**src/rtl/sprite_renderer.sv**
```systemverilog
// ============================================================================
// Module      : sprite_renderer
// Description : Per-pixel sprite fetch. Forms the sprite ROM address from the
//               scan position, sequences animation frames and converts RGB565
//               to RRRGGGBB with colour-key transparency.
// Revision    : 1.0 - initial release
// ============================================================================
`default_nettype none

module sprite_renderer #(
    parameter int          SPRITE_W    = 64,
    parameter int          SPRITE_H    = 64,
    parameter int          FRAMES      = 4,
    parameter int          FRAME_TICKS = 8,
    parameter int          ADDR_W      = 14,
    parameter logic [15:0] TRANSPARENT = 16'hF81F,
    parameter logic [7:0]  BG_COLOR    = 8'h00,
    localparam int         c_FRAME_W   = (FRAMES > 1) ? $clog2(FRAMES) : 1
) (
    input  logic                 clk,
    input  logic                 rst,
    input  logic [9:0]           pixel_x,
    input  logic [9:0]           pixel_y,
    input  logic [9:0]           posx,
    input  logic [9:0]           posy,
    input  logic [3:0]           state,
    input  logic                 facing_left,
    input  logic                 frame_tick,
    output logic [ADDR_W-1:0]    rom_addr,
    input  logic [15:0]          rom_data,
    output logic [7:0]           color_out,
    output logic [c_FRAME_W-1:0] anim_frame,
    output logic                 anim_done
);

    localparam int c_LX_W   = (SPRITE_W > 1) ? $clog2(SPRITE_W) : 1;
    localparam int c_LY_W   = (SPRITE_H > 1) ? $clog2(SPRITE_H) : 1;
    localparam int c_TICK_W = (FRAME_TICKS > 1) ? $clog2(FRAME_TICKS) : 1;

    localparam logic [ADDR_W-1:0]    c_FRAME_SIZE = ADDR_W'(SPRITE_W * SPRITE_H);
    localparam logic [ADDR_W-1:0]    c_ROW_SIZE   = ADDR_W'(SPRITE_W);
    localparam logic [c_FRAME_W-1:0] c_LAST_FRAME = c_FRAME_W'(FRAMES - 1);
    localparam logic [c_TICK_W-1:0]  c_LAST_TICK  = c_TICK_W'(FRAME_TICKS - 1);
    localparam logic [c_FRAME_W-1:0] c_FRAME_ONE  = c_FRAME_W'(1);
    localparam logic [c_TICK_W-1:0]  c_TICK_ONE   = c_TICK_W'(1);

    logic [ADDR_W-1:0]    r_rom_addr;
    logic                 r_inside_d1;
    logic                 r_inside_d2;
    logic [7:0]           r_color;
    logic [c_FRAME_W-1:0] r_anim_frame;
    logic [c_TICK_W-1:0]  r_tick;
    logic                 r_anim_done;
    logic [3:0]           r_prev_state;

    logic [10:0]          w_x_end;
    logic [10:0]          w_y_end;
    logic                 w_inside;
    logic [c_LX_W-1:0]    w_lx;
    logic [c_LY_W-1:0]    w_ly;
    logic [c_LX_W-1:0]    w_col;
    logic [ADDR_W-1:0]    w_addr;
    logic                 w_loop_state;
    logic                 w_oneshot_state;
    logic                 w_tick_wrap;

    // 11-bit window ends so a sprite near the right/bottom edge never wraps
    assign w_x_end  = {1'b0, posx} + 11'(SPRITE_W);
    assign w_y_end  = {1'b0, posy} + 11'(SPRITE_H);
    assign w_inside = (pixel_x >= posx) && ({1'b0, pixel_x} < w_x_end) &&
                      (pixel_y >= posy) && ({1'b0, pixel_y} < w_y_end);

    assign w_lx  = c_LX_W'(pixel_x - posx);
    assign w_ly  = c_LY_W'(pixel_y - posy);
    // SPRITE_W is a power of two, so SPRITE_W-1-lx is a bitwise inversion
    assign w_col = facing_left ? ~w_lx : w_lx;

    assign w_addr = ADDR_W'(r_anim_frame) * c_FRAME_SIZE +
                    ADDR_W'(w_ly) * c_ROW_SIZE + ADDR_W'(w_col);

    // Fetch pipeline: address, ROM read, colour conversion
    always_ff @(posedge clk or posedge rst) begin
        if (rst) begin
            r_rom_addr  <= '0;
            r_inside_d1 <= 1'b0;
            r_inside_d2 <= 1'b0;
            r_color     <= BG_COLOR;
        end else begin
            r_rom_addr  <= w_inside ? w_addr : '0;
            r_inside_d1 <= w_inside;
            r_inside_d2 <= r_inside_d1;
            if (!r_inside_d2 || (rom_data == TRANSPARENT)) begin
                r_color <= BG_COLOR;
            end else begin
                r_color <= {rom_data[15:13], rom_data[10:8], rom_data[4:3]};
            end
        end
    end

    assign w_loop_state    = (state < 4'd3);
    assign w_oneshot_state = (state >= 4'd3) && (state <= 4'd5);
    assign w_tick_wrap     = (r_tick == c_LAST_TICK);

    // Animation sequencer; a state change outranks a coincident frame_tick
    always_ff @(posedge clk or posedge rst) begin
        if (rst) begin
            r_anim_frame <= '0;
            r_tick       <= '0;
            r_anim_done  <= 1'b0;
            r_prev_state <= '0;
        end else begin
            r_prev_state <= state;
            if (state != r_prev_state) begin
                r_anim_frame <= '0;
                r_tick       <= '0;
                r_anim_done  <= 1'b0;
            end else if (!(w_loop_state || w_oneshot_state)) begin
                r_anim_frame <= '0;
                r_tick       <= '0;
                r_anim_done  <= 1'b0;
            end else if (frame_tick) begin
                r_tick <= w_tick_wrap ? '0 : r_tick + c_TICK_ONE;
                if (w_tick_wrap) begin
                    if (w_loop_state) begin
                        r_anim_frame <= (r_anim_frame == c_LAST_FRAME) ? '0 :
                                        r_anim_frame + c_FRAME_ONE;
                    end else if (r_anim_frame != c_LAST_FRAME) begin
                        r_anim_frame <= r_anim_frame + c_FRAME_ONE;
                        r_anim_done  <= (r_anim_frame + c_FRAME_ONE) == c_LAST_FRAME;
                    end
                end
            end
        end
    end

    assign rom_addr   = r_rom_addr;
    assign color_out  = r_color;
    assign anim_frame = r_anim_frame;
    assign anim_done  = r_anim_done;

endmodule

`default_nettype wire

```
**config.mk**
```make
export PLATFORM = ihp-sg13g2
export DESIGN_NAME = sprite_renderer
export DESIGN_NICKNAME = d
export VERILOG_FILES = /design/src/rtl/sprite_renderer.sv
export SDC_FILE = /design/constraint.sdc
export NUM_CORES = 1
export LEC_CHECK = 0
export BUFFER_PORTS_ARGS = -buffer_cell sg13g2_buf_2
export CORE_MARGIN = 22
export CORE_UTILIZATION = 50
export DETAILED_ROUTE_END_ITERATION = 10
export GPL_TIMING_DRIVEN = 0
export PLACE_DENSITY = 0.89
export SLEW_MARGIN = 10
export SYNTH_ARGS = -nofsm -noshare
export SYNTH_HDL_FRONTEND = slang
export SYNTH_SLANG_ARGS = --single-unit
```
**constraint.sdc**
```tcl
create_clock -name clk -period 3.5 [get_ports clk]
set_clock_uncertainty 0.15 [all_clocks]
set_input_delay 0.175 -clock clk [delete_from_list [all_inputs] [get_ports clk]]
set_output_delay 0.175 -clock clk [all_outputs]
set_load 0.01 [all_outputs]
```
==> metrics.md, run 1 <==
| Metric | Value |
|---|---|
| Fillers | `388` |
| CTS clock-pin slew for the worst setup and hold paths | `40 ps` |
| Arr. time, crit path | `1910 ps` |
| Final Hold Vio Count | `0` |
| Leakage | `195 nW` |
| Crit share post-route | `0.563` |
| Final setup fails | `0` |
| Full die area | `18,200 um^2` |
| Setup TNS | `0 ps` |
| CTS Root Cell | `buf_4` |
| GR Overflow Total | `0` |
| Drt wl/cell | `24.5 um` |
| Largest net degree at the start of global routing | `9` |
| H-tree depth | `3` |
| DRC violations left | `0` |
| CP max stage cell | `dlygate4sd3_1` |
| Post-DP HPWL | `7880 um` |
| Setup bufs post-CTS | `0` |
| Post-CTS Resized | `0` |
| Top Ports | `89` |
| Vias | `2,349` |
| Routed WL | `9980 um` |
| Initial Util | `0.523` |
| Worst reg2reg path depth | `6` |
| WL Metal2 | `5800 um` |
| P_int | `0.000708 W` |
| Minimum clock period | `1970 ps` |
| FF/Latch Area | `1670 um^2` |
| Layout Nets | `468` |
| Metal3 wire length | `3910 um` |
| Total GRT Usage | `0.0745` |
| Synth Cell Area | `4120 um^2` |
| Pre-Repair DR Iteration Count | `4` |
| CTS tree | `built` |
| Worst path cell trace | `dlygate4sd3_1, buf_2, nand2b_1, a21o_2, a221oi_1, nor4_1, mux2_1, nand4_1, buf_4, buf_1, nor2_1` |
| Finished Layout Cells | `408` |
| Die Height | `135 um` |
| Combinational Power Share | `0.172` |
| Iteration-0 DRC Markers | `142` |
| Die width | `135 um` |
| Share of layout cells above drive strength 1 | `0.245` |
| CTS Buffer Depth | `2` |
| Number of global-route vias before repair | `2,312` |
| Critical path's top delay family | `buffers and inverters` |
| First-pass GRT wire length | `15,100 um` |
| DR WL Metal4 | `265 um` |
| Syn Nets | `350` |
| Max-fanout violation count | `0` |
| Worst hold path depth | `3` |
| Peak Freq | `507 MHz` |
| Gate Count Post-Synth | `286` |
| Final slew viol count | `0` |
| Core area | `7890 um^2` |
| Max-Cap Viols | `0` |
| Switching power | `0.000164 W` |
| Library cells used by synthesis | `28` |
| Pwr Density | `163 nW/um^2` |
| Area delta synth->final | `29.5%` |
| Multi-input logic area | `2330 um^2` |
| Final Util | `0.677` |
| Placed insts | `380` |
| Worst path required time | `3440 ps` |
| CTS sink cnt | `34` |
| FF+latch count, synth | `34` |
| Worst skew pair latency | `210 ps` |
| Flop pwr share | `0.612` |
| Crit-path max FO | `8` |
| Hold_ws | `10.0 ps` |
| Crit Path Class | `input pin to flop` |
| Worst path max stage delay | `340 ps` |
| Headroom to the max-slew limit | `0.890` |
| Worst vdd ir | `0.00138 V` |
| PortBufs | `87` |
| # diodes | `0` |
| Crit path depth | `11` |
| Startpoint types | `input pin` |
| Switching part of the total | `0.188` |
| GP Congestion | `0.591` |
| Share of the yosys chip area belonging to registers | `0.404` |
| Synth Area per Inst | `14.4 um^2` |
| Outcome | `complete, no violations` |
| CP Capture Type | `flop` |
| Slew @ Worst Pin | `275 ps` |
| Clock power frac | `0.216` |
| # hold bufs at CTS | `12` |
| DRT antenna net count | `0` |
| Cell row count | `23` |
| Tapcell Cnt | `0` |
| Num CTS Buffers | `9` |
| RSZ-0062 raised after global routing | `false` |
| Vias per cell | `5.76` |
| Initial antenna violation count | `0` |
| YS warnings | `1` |
| Hold WC Path Type | `input pin to flop` |
| Worst Path Buf+Inv | `4` |
## cell type report
cell class	count	share of cell area
clock inverter	6	0.00612
sequential	34	0.312
inverter	19	0.0194
timing repair buffer	107	0.197
multi-input combinational	231	0.437
buffer	2	0.00408
clock buffer	9	0.0245
## registers in the layout, indices dropped and copies added, names as in the netlist
register and flops:
r_inside_d2 1, anim_frame 2, r_tick 3, rom_addr 14, anim_done 1, color_out 8
r_prev_state 4, r_inside_d1 1
## Yosys cell counts
library cell | count | area [um^2]
a21o_1 | 5 | 63.5
a21o_2 | 1 | 14.5
a21oi_1 | 22 | 200
a221oi_1 | 6 | 87.1
a22oi_1 | 8 | 86.8
and2_1 | 16 | 145
and3_1 | 1 | 12.7
buf_1 | 1 | 7.26
buf_4 | 1 | 14.5
dfrbpq_1 | 34 | 1670
inv_1 | 19 | 103
mux2_1 | 1 | 18.1
nand2_1 | 12 | 87.1
nand2b_1 | 25 | 227
nand3_1 | 8 | 72.6
nand3b_1 | 6 | 76.2
nand4_1 | 4 | 43.5
nor2_1 | 27 | 196
nor2b_1 | 20 | 181
nor2b_2 | 1 | 12.7
nor3_1 | 3 | 27.2
nor4_1 | 6 | 65.3
nor4_2 | 1 | 21.8
o21ai_1 | 20 | 181
or2_1 | 7 | 63.5
or4_1 | 1 | 14.5
xnor2_1 | 23 | 334
xor2_1 | 7 | 102
## cells in the final DEF (no fill, tap or decap), types with 5 or more instances in the layout
cell type      count
dlygate4sd3_1     13
o21ai_1           20
a21o_1             5
nor4_1             6
buf_1              8
a21oi_1           22
nand3_1            8
dfrbpq_1          34
a221oi_1           6
buf_2             87
inv_1             25
nand2b_1          25
xor2_1             7
xnor2_1           23
nand2_1           12
nor2b_1           20
nor2_1            27
a22oi_1            8
buf_4             10
nand3b_1           6
or2_1              7
and2_1            16
## kinds of logic after synthesis
kind of cell,count (synthesis),share of synthesized area
XOR/XNOR,30,0.106
flip-flops,34,0.404
buffers and inverters,21,0.0304
AND/OR/NAND/NOR,138,0.302
AO/OA/AOI/OAI,62,0.153
multiplexers,1,0.00440
## power by group through the flow
stage | combinational (W) | clock (W) | sequential, W
after floorplan | 0.0000831 | 0 | 0.000540
after global placement | 0.000131 | 0 | 0.000539
after detailed placement | 0.000139 | 0 | 0.000539
after CTS | 0.000148 | 0.000191 | 0.000533
after global routing | 0.000164 | 0.000207 | 0.000533
final | 0.000150 | 0.000189 | 0.000533
## metrics by stage
stage	total power (W)	instance area [um^2]	setup slack, ps
3_3_place_gp	0.000671	4910	1790
3_5_place_dp	0.000678	4960	1550
5_1_grt	0.000903	5340	1390
4_1_cts	0.000872	5320	1770
2_1_floorplan	0.000623	4120	2030
6_report	0.000872	5340	1530
## per-layer routing
layer,share of wire,up-vias,global-route usage
Metal5,0,-,0
Metal4,0.027,0,0
Metal3,0.39,62,0.0975
Metal2,0.58,1044,0.216
Metal1,-,1243,-
## path summary, 6_finish.rpt
path	start	to	slack (ps)
setup / recovery	pixel_y[0]	rom_addr[2]	1530
hold / removal	pixel_x[0]	rom_addr[0]	10
setup reg to reg	r_tick[0]	anim_frame[1]	2340
hold reg to reg	r_inside_d1	r_inside_d2	50
max in group asynchronous	rst	r_prev_state[3]	2650
min in group asynchronous	rst	color_out[4]	230
## tightest hold or removal path: cells and delay by family
kind,cells,cell delay (ps)
XOR/XNOR,1,80
buffers and inverters,1,70
AND/OR/NAND/NOR,1,30
No activity file was read; power rests on OpenSTA's default activity.
==> inputs of run 2 (changes only) <==
--- a/config.mk
+++ b/config.mk
@@ -5,12 +5,13 @@
 export SDC_FILE = /design/constraint.sdc
 export NUM_CORES = 1
 export LEC_CHECK = 0
+export ABC_AREA = 1
 export BUFFER_PORTS_ARGS = -buffer_cell sg13g2_buf_2
 export CORE_MARGIN = 22
-export CORE_UTILIZATION = 50
+export CORE_UTILIZATION = 46
 export DETAILED_ROUTE_END_ITERATION = 10
 export GPL_TIMING_DRIVEN = 0
-export PLACE_DENSITY = 0.89
+export PLACE_DENSITY = 0.88
 export SLEW_MARGIN = 10
 export SYNTH_ARGS = -nofsm -noshare
 export SYNTH_HDL_FRONTEND = slang
==> constraint.sdc (replaced) <==
create_clock -name clk -period 1.7 [get_ports clk]
set_clock_uncertainty 0.15 [all_clocks]
set_input_delay 0.085 -clock clk [delete_from_list [all_inputs] [get_ports clk]]
set_output_delay 0.085 -clock clk [all_outputs]
set_load 0.01 [all_outputs]
==> run 2 against run 1 <==
Routed wire length fell by 10%; sequential share of layout area rose by 0.83 points; via count shrank 11%; worst hold slack improved by 1.5 ps; final area shrank 2.6%; critical path type unchanged; power is 110% higher; utilization shrank 5.2 points; largest power group unchanged; global-route usage shrank 0.70 points; combinational power grew 120%.
==> metrics.md, run 2 <==
| Metric | Value |
|---|---|
| Worst r2r src | `r_prev_state[0]` |
| Pwr Density | `354 nW/um^2` |
| Layout Nets | `456` |
| Compound-Gate Fraction of Synth Area | `0.0666` |
| Final Hold Vio Count | `0` |
| Die width | `136 um` |
| FF+latch count, synth | `34` |
| # diodes | `0` |
| Share of Yosys cell area claimed by the top area cell type | `0.427` |
| GR Overflow Total | `0` |
| CTS Root Cell | `buf_4` |
| Tapcell Cnt | `0` |
| Most common flop cell mapped by yosys | `dfrbpq_1` |
| Syn Nets | `333` |
| Worst skew pair latency | `220 ps` |
| Share of the yosys chip area belonging to registers | `0.427` |
| Peak Freq | `663 MHz` |
| Final slew viol count | `0` |
| CTS clock-pin slew for the worst setup and hold paths | `40 ps` |
| Post-synthesis simple-gate area fraction | `0.315` |
| Num CTS Buffers | `9` |
| Max-fanout violation count | `0` |
| CTS sink cnt | `34` |
| Pre-CTS setup slack | `-38.1 ps` |
| YS warnings | `1` |
| Routed WL | `8940 um` |
| Pre-Repair DR Iteration Count | `4` |
| Total GRT Usage | `0.0675` |
| Startpoint types | `input pin` |
| Largest register FFs | `14` |
| RSZ-0062 raised after global routing | `false` |
| GP Congestion | `0.545` |
| Post-DP HPWL | `6870 um` |
| Most frequent cells in the layout | `88 x buf_2, 42 x inv_1, 38 x nand2_1` |
| Arr. time, crit path | `1440 ps` |
| Synth Cell Area | `3900 um^2` |
| Iteration-0 DRC Markers | `141` |
| Drt wl/cell | `22.6 um` |
| Leakage | `231 nW` |
| Post-place instance area | `4750 um^2` |
| Top Ports | `89` |
| Max-Cap Viols | `0` |
| Post-synth top area cell | `dfrbpq_1` |
| Share of layout cells above drive strength 1 | `0.341` |
| Library cells used by synthesis | `26` |
| Vias | `2,088` |
| Top cells by area, synth | `dfrbpq_1 43%, xnor2_1 8.6%, nand2_1 7.3%, inv_1 5.0%, nor2_1 4.5%` |
| Post-route cell area | `5200 um^2` |
| CTS tree | `built` |
| Worst path required time | `1640 ps` |
| Hold WC Path Type | `input pin to flop` |
| Vias per cell | `5.27` |
| Crit Path Class | `input pin to flop` |
| First-pass GRT wire length | `13,600 um` |
| Outcome | `complete, no violations` |
| Setup bufs post-CTS | `0` |
| Count leader, synth | `nand2_1` |
| Minimum clock period | `1510 ps` |
| Top post-synthesis cells by count | `39 x nand2_1, 36 x inv_1, 34 x dfrbpq_1` |
| Crit path launch | `state[0]` |
| Post-synthesis xor/xnor area fraction | `0.112` |
| Crit share post-route | `0.887` |
| Cell row count | `24` |
| Headroom to the max-slew limit | `0.890` |
| Most common cell after layout, fill and taps aside | `buf_2` |
| Gate Count Post-Synth | `269` |
| CTS Buffer Depth | `2` |
| PortBufs | `88` |
| Mux cell area share after synthesis | `0` |
| DRC violations left | `0` |
| Area delta synth->final | `33.5%` |
| DRT antenna net count | `0` |
| Die Height | `136 um` |
| HP Start | `posx[0]` |
| Initial Util | `0.469` |
| Largest family of logic cells by synthesized area | `simple AND/OR/NAND/NOR gates` |
| Number of global-route vias before repair | `2,106` |
| Final setup fails | `0` |
| Slew @ Worst Pin | `276 ps` |
| Full die area | `18,500 um^2` |
| Crit-path max FO | `4` |
| Synth Area per Inst | `14.5 um^2` |
| Fillers | `421` |
| Initial antenna violation count | `0` |
| Worst setup margin | `191 ps` |
| CP Capture Type | `flop` |
| Worst vdd ir | `0.00263 V` |
| Largest net degree at the start of global routing | `9` |
| H-tree depth | `3` |
| Core area | `8320 um^2` |
[run 2: power by group]
group	internal, W	switching [W]
logic	0.000163	0.000166
clock network	0.000204	0.000191
registers	0.00111	0.00000534
total	0.00148	0.000362
[run 2: final cells by class]
| cell class | count | area, um^2 | area share |
|---|---|---|---|
| Buffer | 3 | 83.5 | 0.0160 |
| Clock buffer | 9 | 131 | 0.0251 |
| Clock inverter | 6 | 32.7 | 0.00628 |
| Inverter | 40 | 225 | 0.0433 |
| Multi-Input combinational cell | 192 | 1940 | 0.373 |
| Sequential cell | 34 | 1670 | 0.320 |
| Timing Repair Buffer | 112 | 1130 | 0.217 |
[run 2: final timing paths]
kind / cells past startpoint / endpoint / slack [ps]
setup / recovery: 10 / anim_frame[1] / 190
hold / removal: 4 / rom_addr[0] / 10
setup reg to reg: 8 / anim_frame[1] / 340
hold reg to reg: 0 / r_inside_d2 / 50
max in group asynchronous: 4 / rom_addr[9] / 950
min in group asynchronous: 3 / r_tick[0] / 130
[run 2: stage by stage]
| step | hold WS [ps] | cells | utilization | power, W | TNS [ps] |
|---|---|---|---|---|---|
| final | 11.5 | 396 | 0.625 | 0.00184 | 0 |
| after global routing | 10.8 | 396 | 0.625 | 0.00191 | 0 |
| after CTS | 5.02 | 396 | 0.624 | 0.00184 | 0 |
| after detailed placement | 34.2 | 364 | 0.571 | 0.00143 | -236 |
| after global placement | 33.7 | 357 | 0.565 | 0.00141 | 0 |
| after floorplan | -32.8 | 269 | - | 0.00132 | 0 |
[run 2: cells by family after synthesis]
family,count (synthesis)
simple gates,135
compound gates,27
flops,34
xor+xnor,30
buf+inv,43
[run 2: routing by layer]
metal / vias up / wire [um] / GRT usage
Metal1: 1130 / - / -
Metal2: 894 / 4850 / 0.185
Metal3: 64 / 3730 / 0.0956
Metal4: 0 / 358 / 0.00184
Metal5: - / 0 / 0
[run 2: worst max-delay path, stage by stage]
cell	delay, ps
dlygate4sd3_1	370
buf_2	100
xor2_1	110
nor4_2	200
nand2_2	120
nor3_1	110
inv_1	70
o21ai_1	120
a21oi_1	70
o21ai_1	100
[run 2: repair_timing]
action,CTS,global route
hold buffers,17,0
setup endpoints to repair,0,3
hold endpoints to repair,17,0
gates resized for setup,0,2
==> inputs of run 3 (changes only) <==
--- a/config.mk
+++ b/config.mk
@@ -9,9 +9,10 @@
 export BUFFER_PORTS_ARGS = -buffer_cell sg13g2_buf_2
 export CORE_MARGIN = 22
 export CORE_UTILIZATION = 46
+export CTS_CLUSTER_DIAMETER = 120
 export DETAILED_ROUTE_END_ITERATION = 10
 export GPL_TIMING_DRIVEN = 0
-export PLACE_DENSITY = 0.88
+export PLACE_DENSITY = 0.83
 export SLEW_MARGIN = 10
 export SYNTH_ARGS = -nofsm -noshare
 export SYNTH_HDL_FRONTEND = slang
==> run 3 against run 2 <==
First-iteration DRC count decreased by 55%; non-clock buffer count is 1 higher; maximum frequency fell by 2.6%; final area decreased by 0.14%; largest power group unchanged.
==> metrics.md, run 3 (synthesis gave the netlist of run 2 again) <==
| Metric | Value |
|---|---|
| Crit Path Class | `input pin to flop` |
| CTS Buffer Depth | `2` |
| Initial Util | `0.469` |
| Crit-path max FO | `4` |
| Total GRT Usage | `0.0624` |
| Slew @ Worst Pin | `259 ps` |
| Top Ports | `89` |
| CTS sink cnt | `34` |
| R2r endpoint | `anim_frame[1]` |
| Worst path required time | `1650 ps` |
| PortBufs | `88` |
| Worst r2r src | `r_prev_state[0]` |
| CP max stage cell | `dlygate4sd3_1` |
| Area delta synth->final | `33.3%` |
| Layout Nets | `457` |
| WL Metal2 | `4950 um` |
| DR WL Metal4 | `211 um` |
| Minimum clock period | `1550 ps` |
| Pwr Density | `354 nW/um^2` |
| Finished Layout Cells | `397` |
| Vias | `1,946` |
| Drt wl/cell | `21.0 um` |
| Reg-to-reg setup timing slack | `300 ps` |
| Num CTS Buffers | `9` |
| Final slew viol count | `0` |
| Cell row count | `24` |
| Metal3 wire length | `3180 um` |
| Iteration-0 DRC Markers | `63` |
| Largest net degree at the start of global routing | `9` |
| CTS clock-pin slew for the worst setup and hold paths | `40 ps` |
| Routed WL | `8340 um` |
| DRT antenna net count | `0` |
| Largest register FFs | `14` |
| Number of global-route vias before repair | `1,992` |
| Worst path most repeated cell | `o21ai_1` |
| Vias per cell | `4.90` |
| CTS Root Cell | `buf_4` |
| Worst path cell trace | `dlygate4sd3_1, buf_2, xor2_1, nor4_1, nand2_1, inv_1, o21ai_1, o21ai_1, a21oi_1, o21ai_1` |
| Outcome | `complete, no violations` |
| H-tree depth | `3` |
| Placed insts | `364` |
| Final Hold Vio Count | `0` |
| Max-Cap Viols | `0` |
| Tapcell Cnt | `0` |
| Setup TNS | `0 ps` |
| Critical path's top delay family | `buffers and inverters` |
| Post-CTS Resized | `0` |
| Most frequent cells in the layout | `88 x buf_2, 42 x inv_1, 39 x nand2_1` |
| Startpoint types | `input pin` |
| Final setup fails | `0` |
| Overall power | `0.00184 W` |
| Post-DP HPWL | `6830 um` |
| Die Height | `136 um` |
| Fillers | `440` |
| GR Overflow Total | `0` |
| Hold WC Path Type | `input pin to flop` |
| Die width | `136 um` |
| Worst Path Buf+Inv | `3` |
| Worst reg2reg path depth | `8` |
| RSZ-0062 raised after global routing | `false` |
| Arr. time, crit path | `1490 ps` |
| Headroom to the max-slew limit | `0.897` |
| CTS tree | `built` |
| Hold Crit Endpoint | `rom_addr[0]` |
| Crit path launch | `state[0]` |
| Final Util | `0.625` |
| Worst setup margin | `152 ps` |
| Worst vdd ir | `0.00365 V` |
| Pre-CTS setup slack | `-52.9 ps` |
| Worst skew pair latency | `220 ps` |
| GP Congestion | `0.531` |
| Pre-Repair DR Iteration Count | `4` |
| First-pass GRT wire length | `12,600 um` |
| DRC violations left | `0` |
| HP Start | `posx[0]` |
| Leakage | `230 nW` |
| Worst hold path depth | `4` |
| # diodes | `0` |
| Most common cell after layout, fill and taps aside | `buf_2` |
| Worst path max stage delay | `360 ps` |
| Crit share post-route | `0.911` |
| Peak Freq | `646 MHz` |
| CP Capture Type | `flop` |
| Initial antenna violation count | `0` |
| Full die area | `18,500 um^2` |
| Share of layout cells above drive strength 1 | `0.335` |
| Core area | `8320 um^2` |
| Max-fanout violation count | `0` |
run 3: layout make-up:
type                       instances  area (um^2)  area share
inverter                          40          225      0.0433
sequential                        34         1670       0.321
multi-input combinational        192         1920       0.370
timing repair buffer             113         1130       0.218
clock buffer                       9          131      0.0251
clock inverter                     6         32.7     0.00629
buffer                             3         83.5      0.0161
run 3: timing repair:
| action | CTS | global route |
|---|---|---|
| setup buffers | 0 | 1 |
| hold buffers | 17 | 0 |
| endpoints found under the hold margin | 17 | 0 |
| setup endpoints to repair | 0 | 1 |
run 3: worst register-to-register path: stages, from the launching register on:
cell and delay, ps:
dfrbpq_1 180, xor2_1 100, nor4_1 230, nand2_1 130, inv_1 100, o21ai_1 130, o21ai_1 90, a21oi_1 70
o21ai_1 90
run 3: report_power, final:
| group | internal (W) | switching, W |
|---|---|---|
| registers | 0.00111 | 0.00000506 |
| logic | 0.000163 | 0.000161 |
| clock network | 0.000204 | 0.000192 |
| total | 0.00148 | 0.000358 |
run 3: routing by layer:
| metal | vias to the layer above | global-route usage | share of wire |
|---|---|---|---|
| Metal5 | - | 0 | 0.00012 |
| Metal4 | 2 | 0.00289 | 0.025 |
| Metal3 | 27 | 0.0821 | 0.38 |
| Metal2 | 786 | 0.178 | 0.59 |
| Metal1 | 1131 | - | - |
run 3: worst max-delay path by stage:
| stage | endpoint | slack [ps] | depth (start not counted) |
|---|---|---|---|
| 6_report | anim_frame[1] | 150 | 10 |
| 5_1_grt | rom_addr[6] | 30 | 19 |
| 4_1_cts | anim_frame[1] | 150 | 10 |
| 3_5_place_dp | rom_addr[10] | -50 | 17 |
| 3_3_place_gp | rom_addr[6] | 210 | 18 |
| 2_1_floorplan | rom_addr[10] | 400 | 17 |
run 3: stage by stage:
| step | instance area [um^2] | hold WS, ps |
|---|---|---|
| 2_1_floorplan | 3900 | -32.8 |
| 3_3_place_gp | 4700 | 34.0 |
| 3_5_place_dp | 4750 | 43.0 |
| 4_1_cts | 5190 | 6.36 |
| 5_1_grt | 5190 | 7.33 |
| 6_report | 5190 | 12.2 |
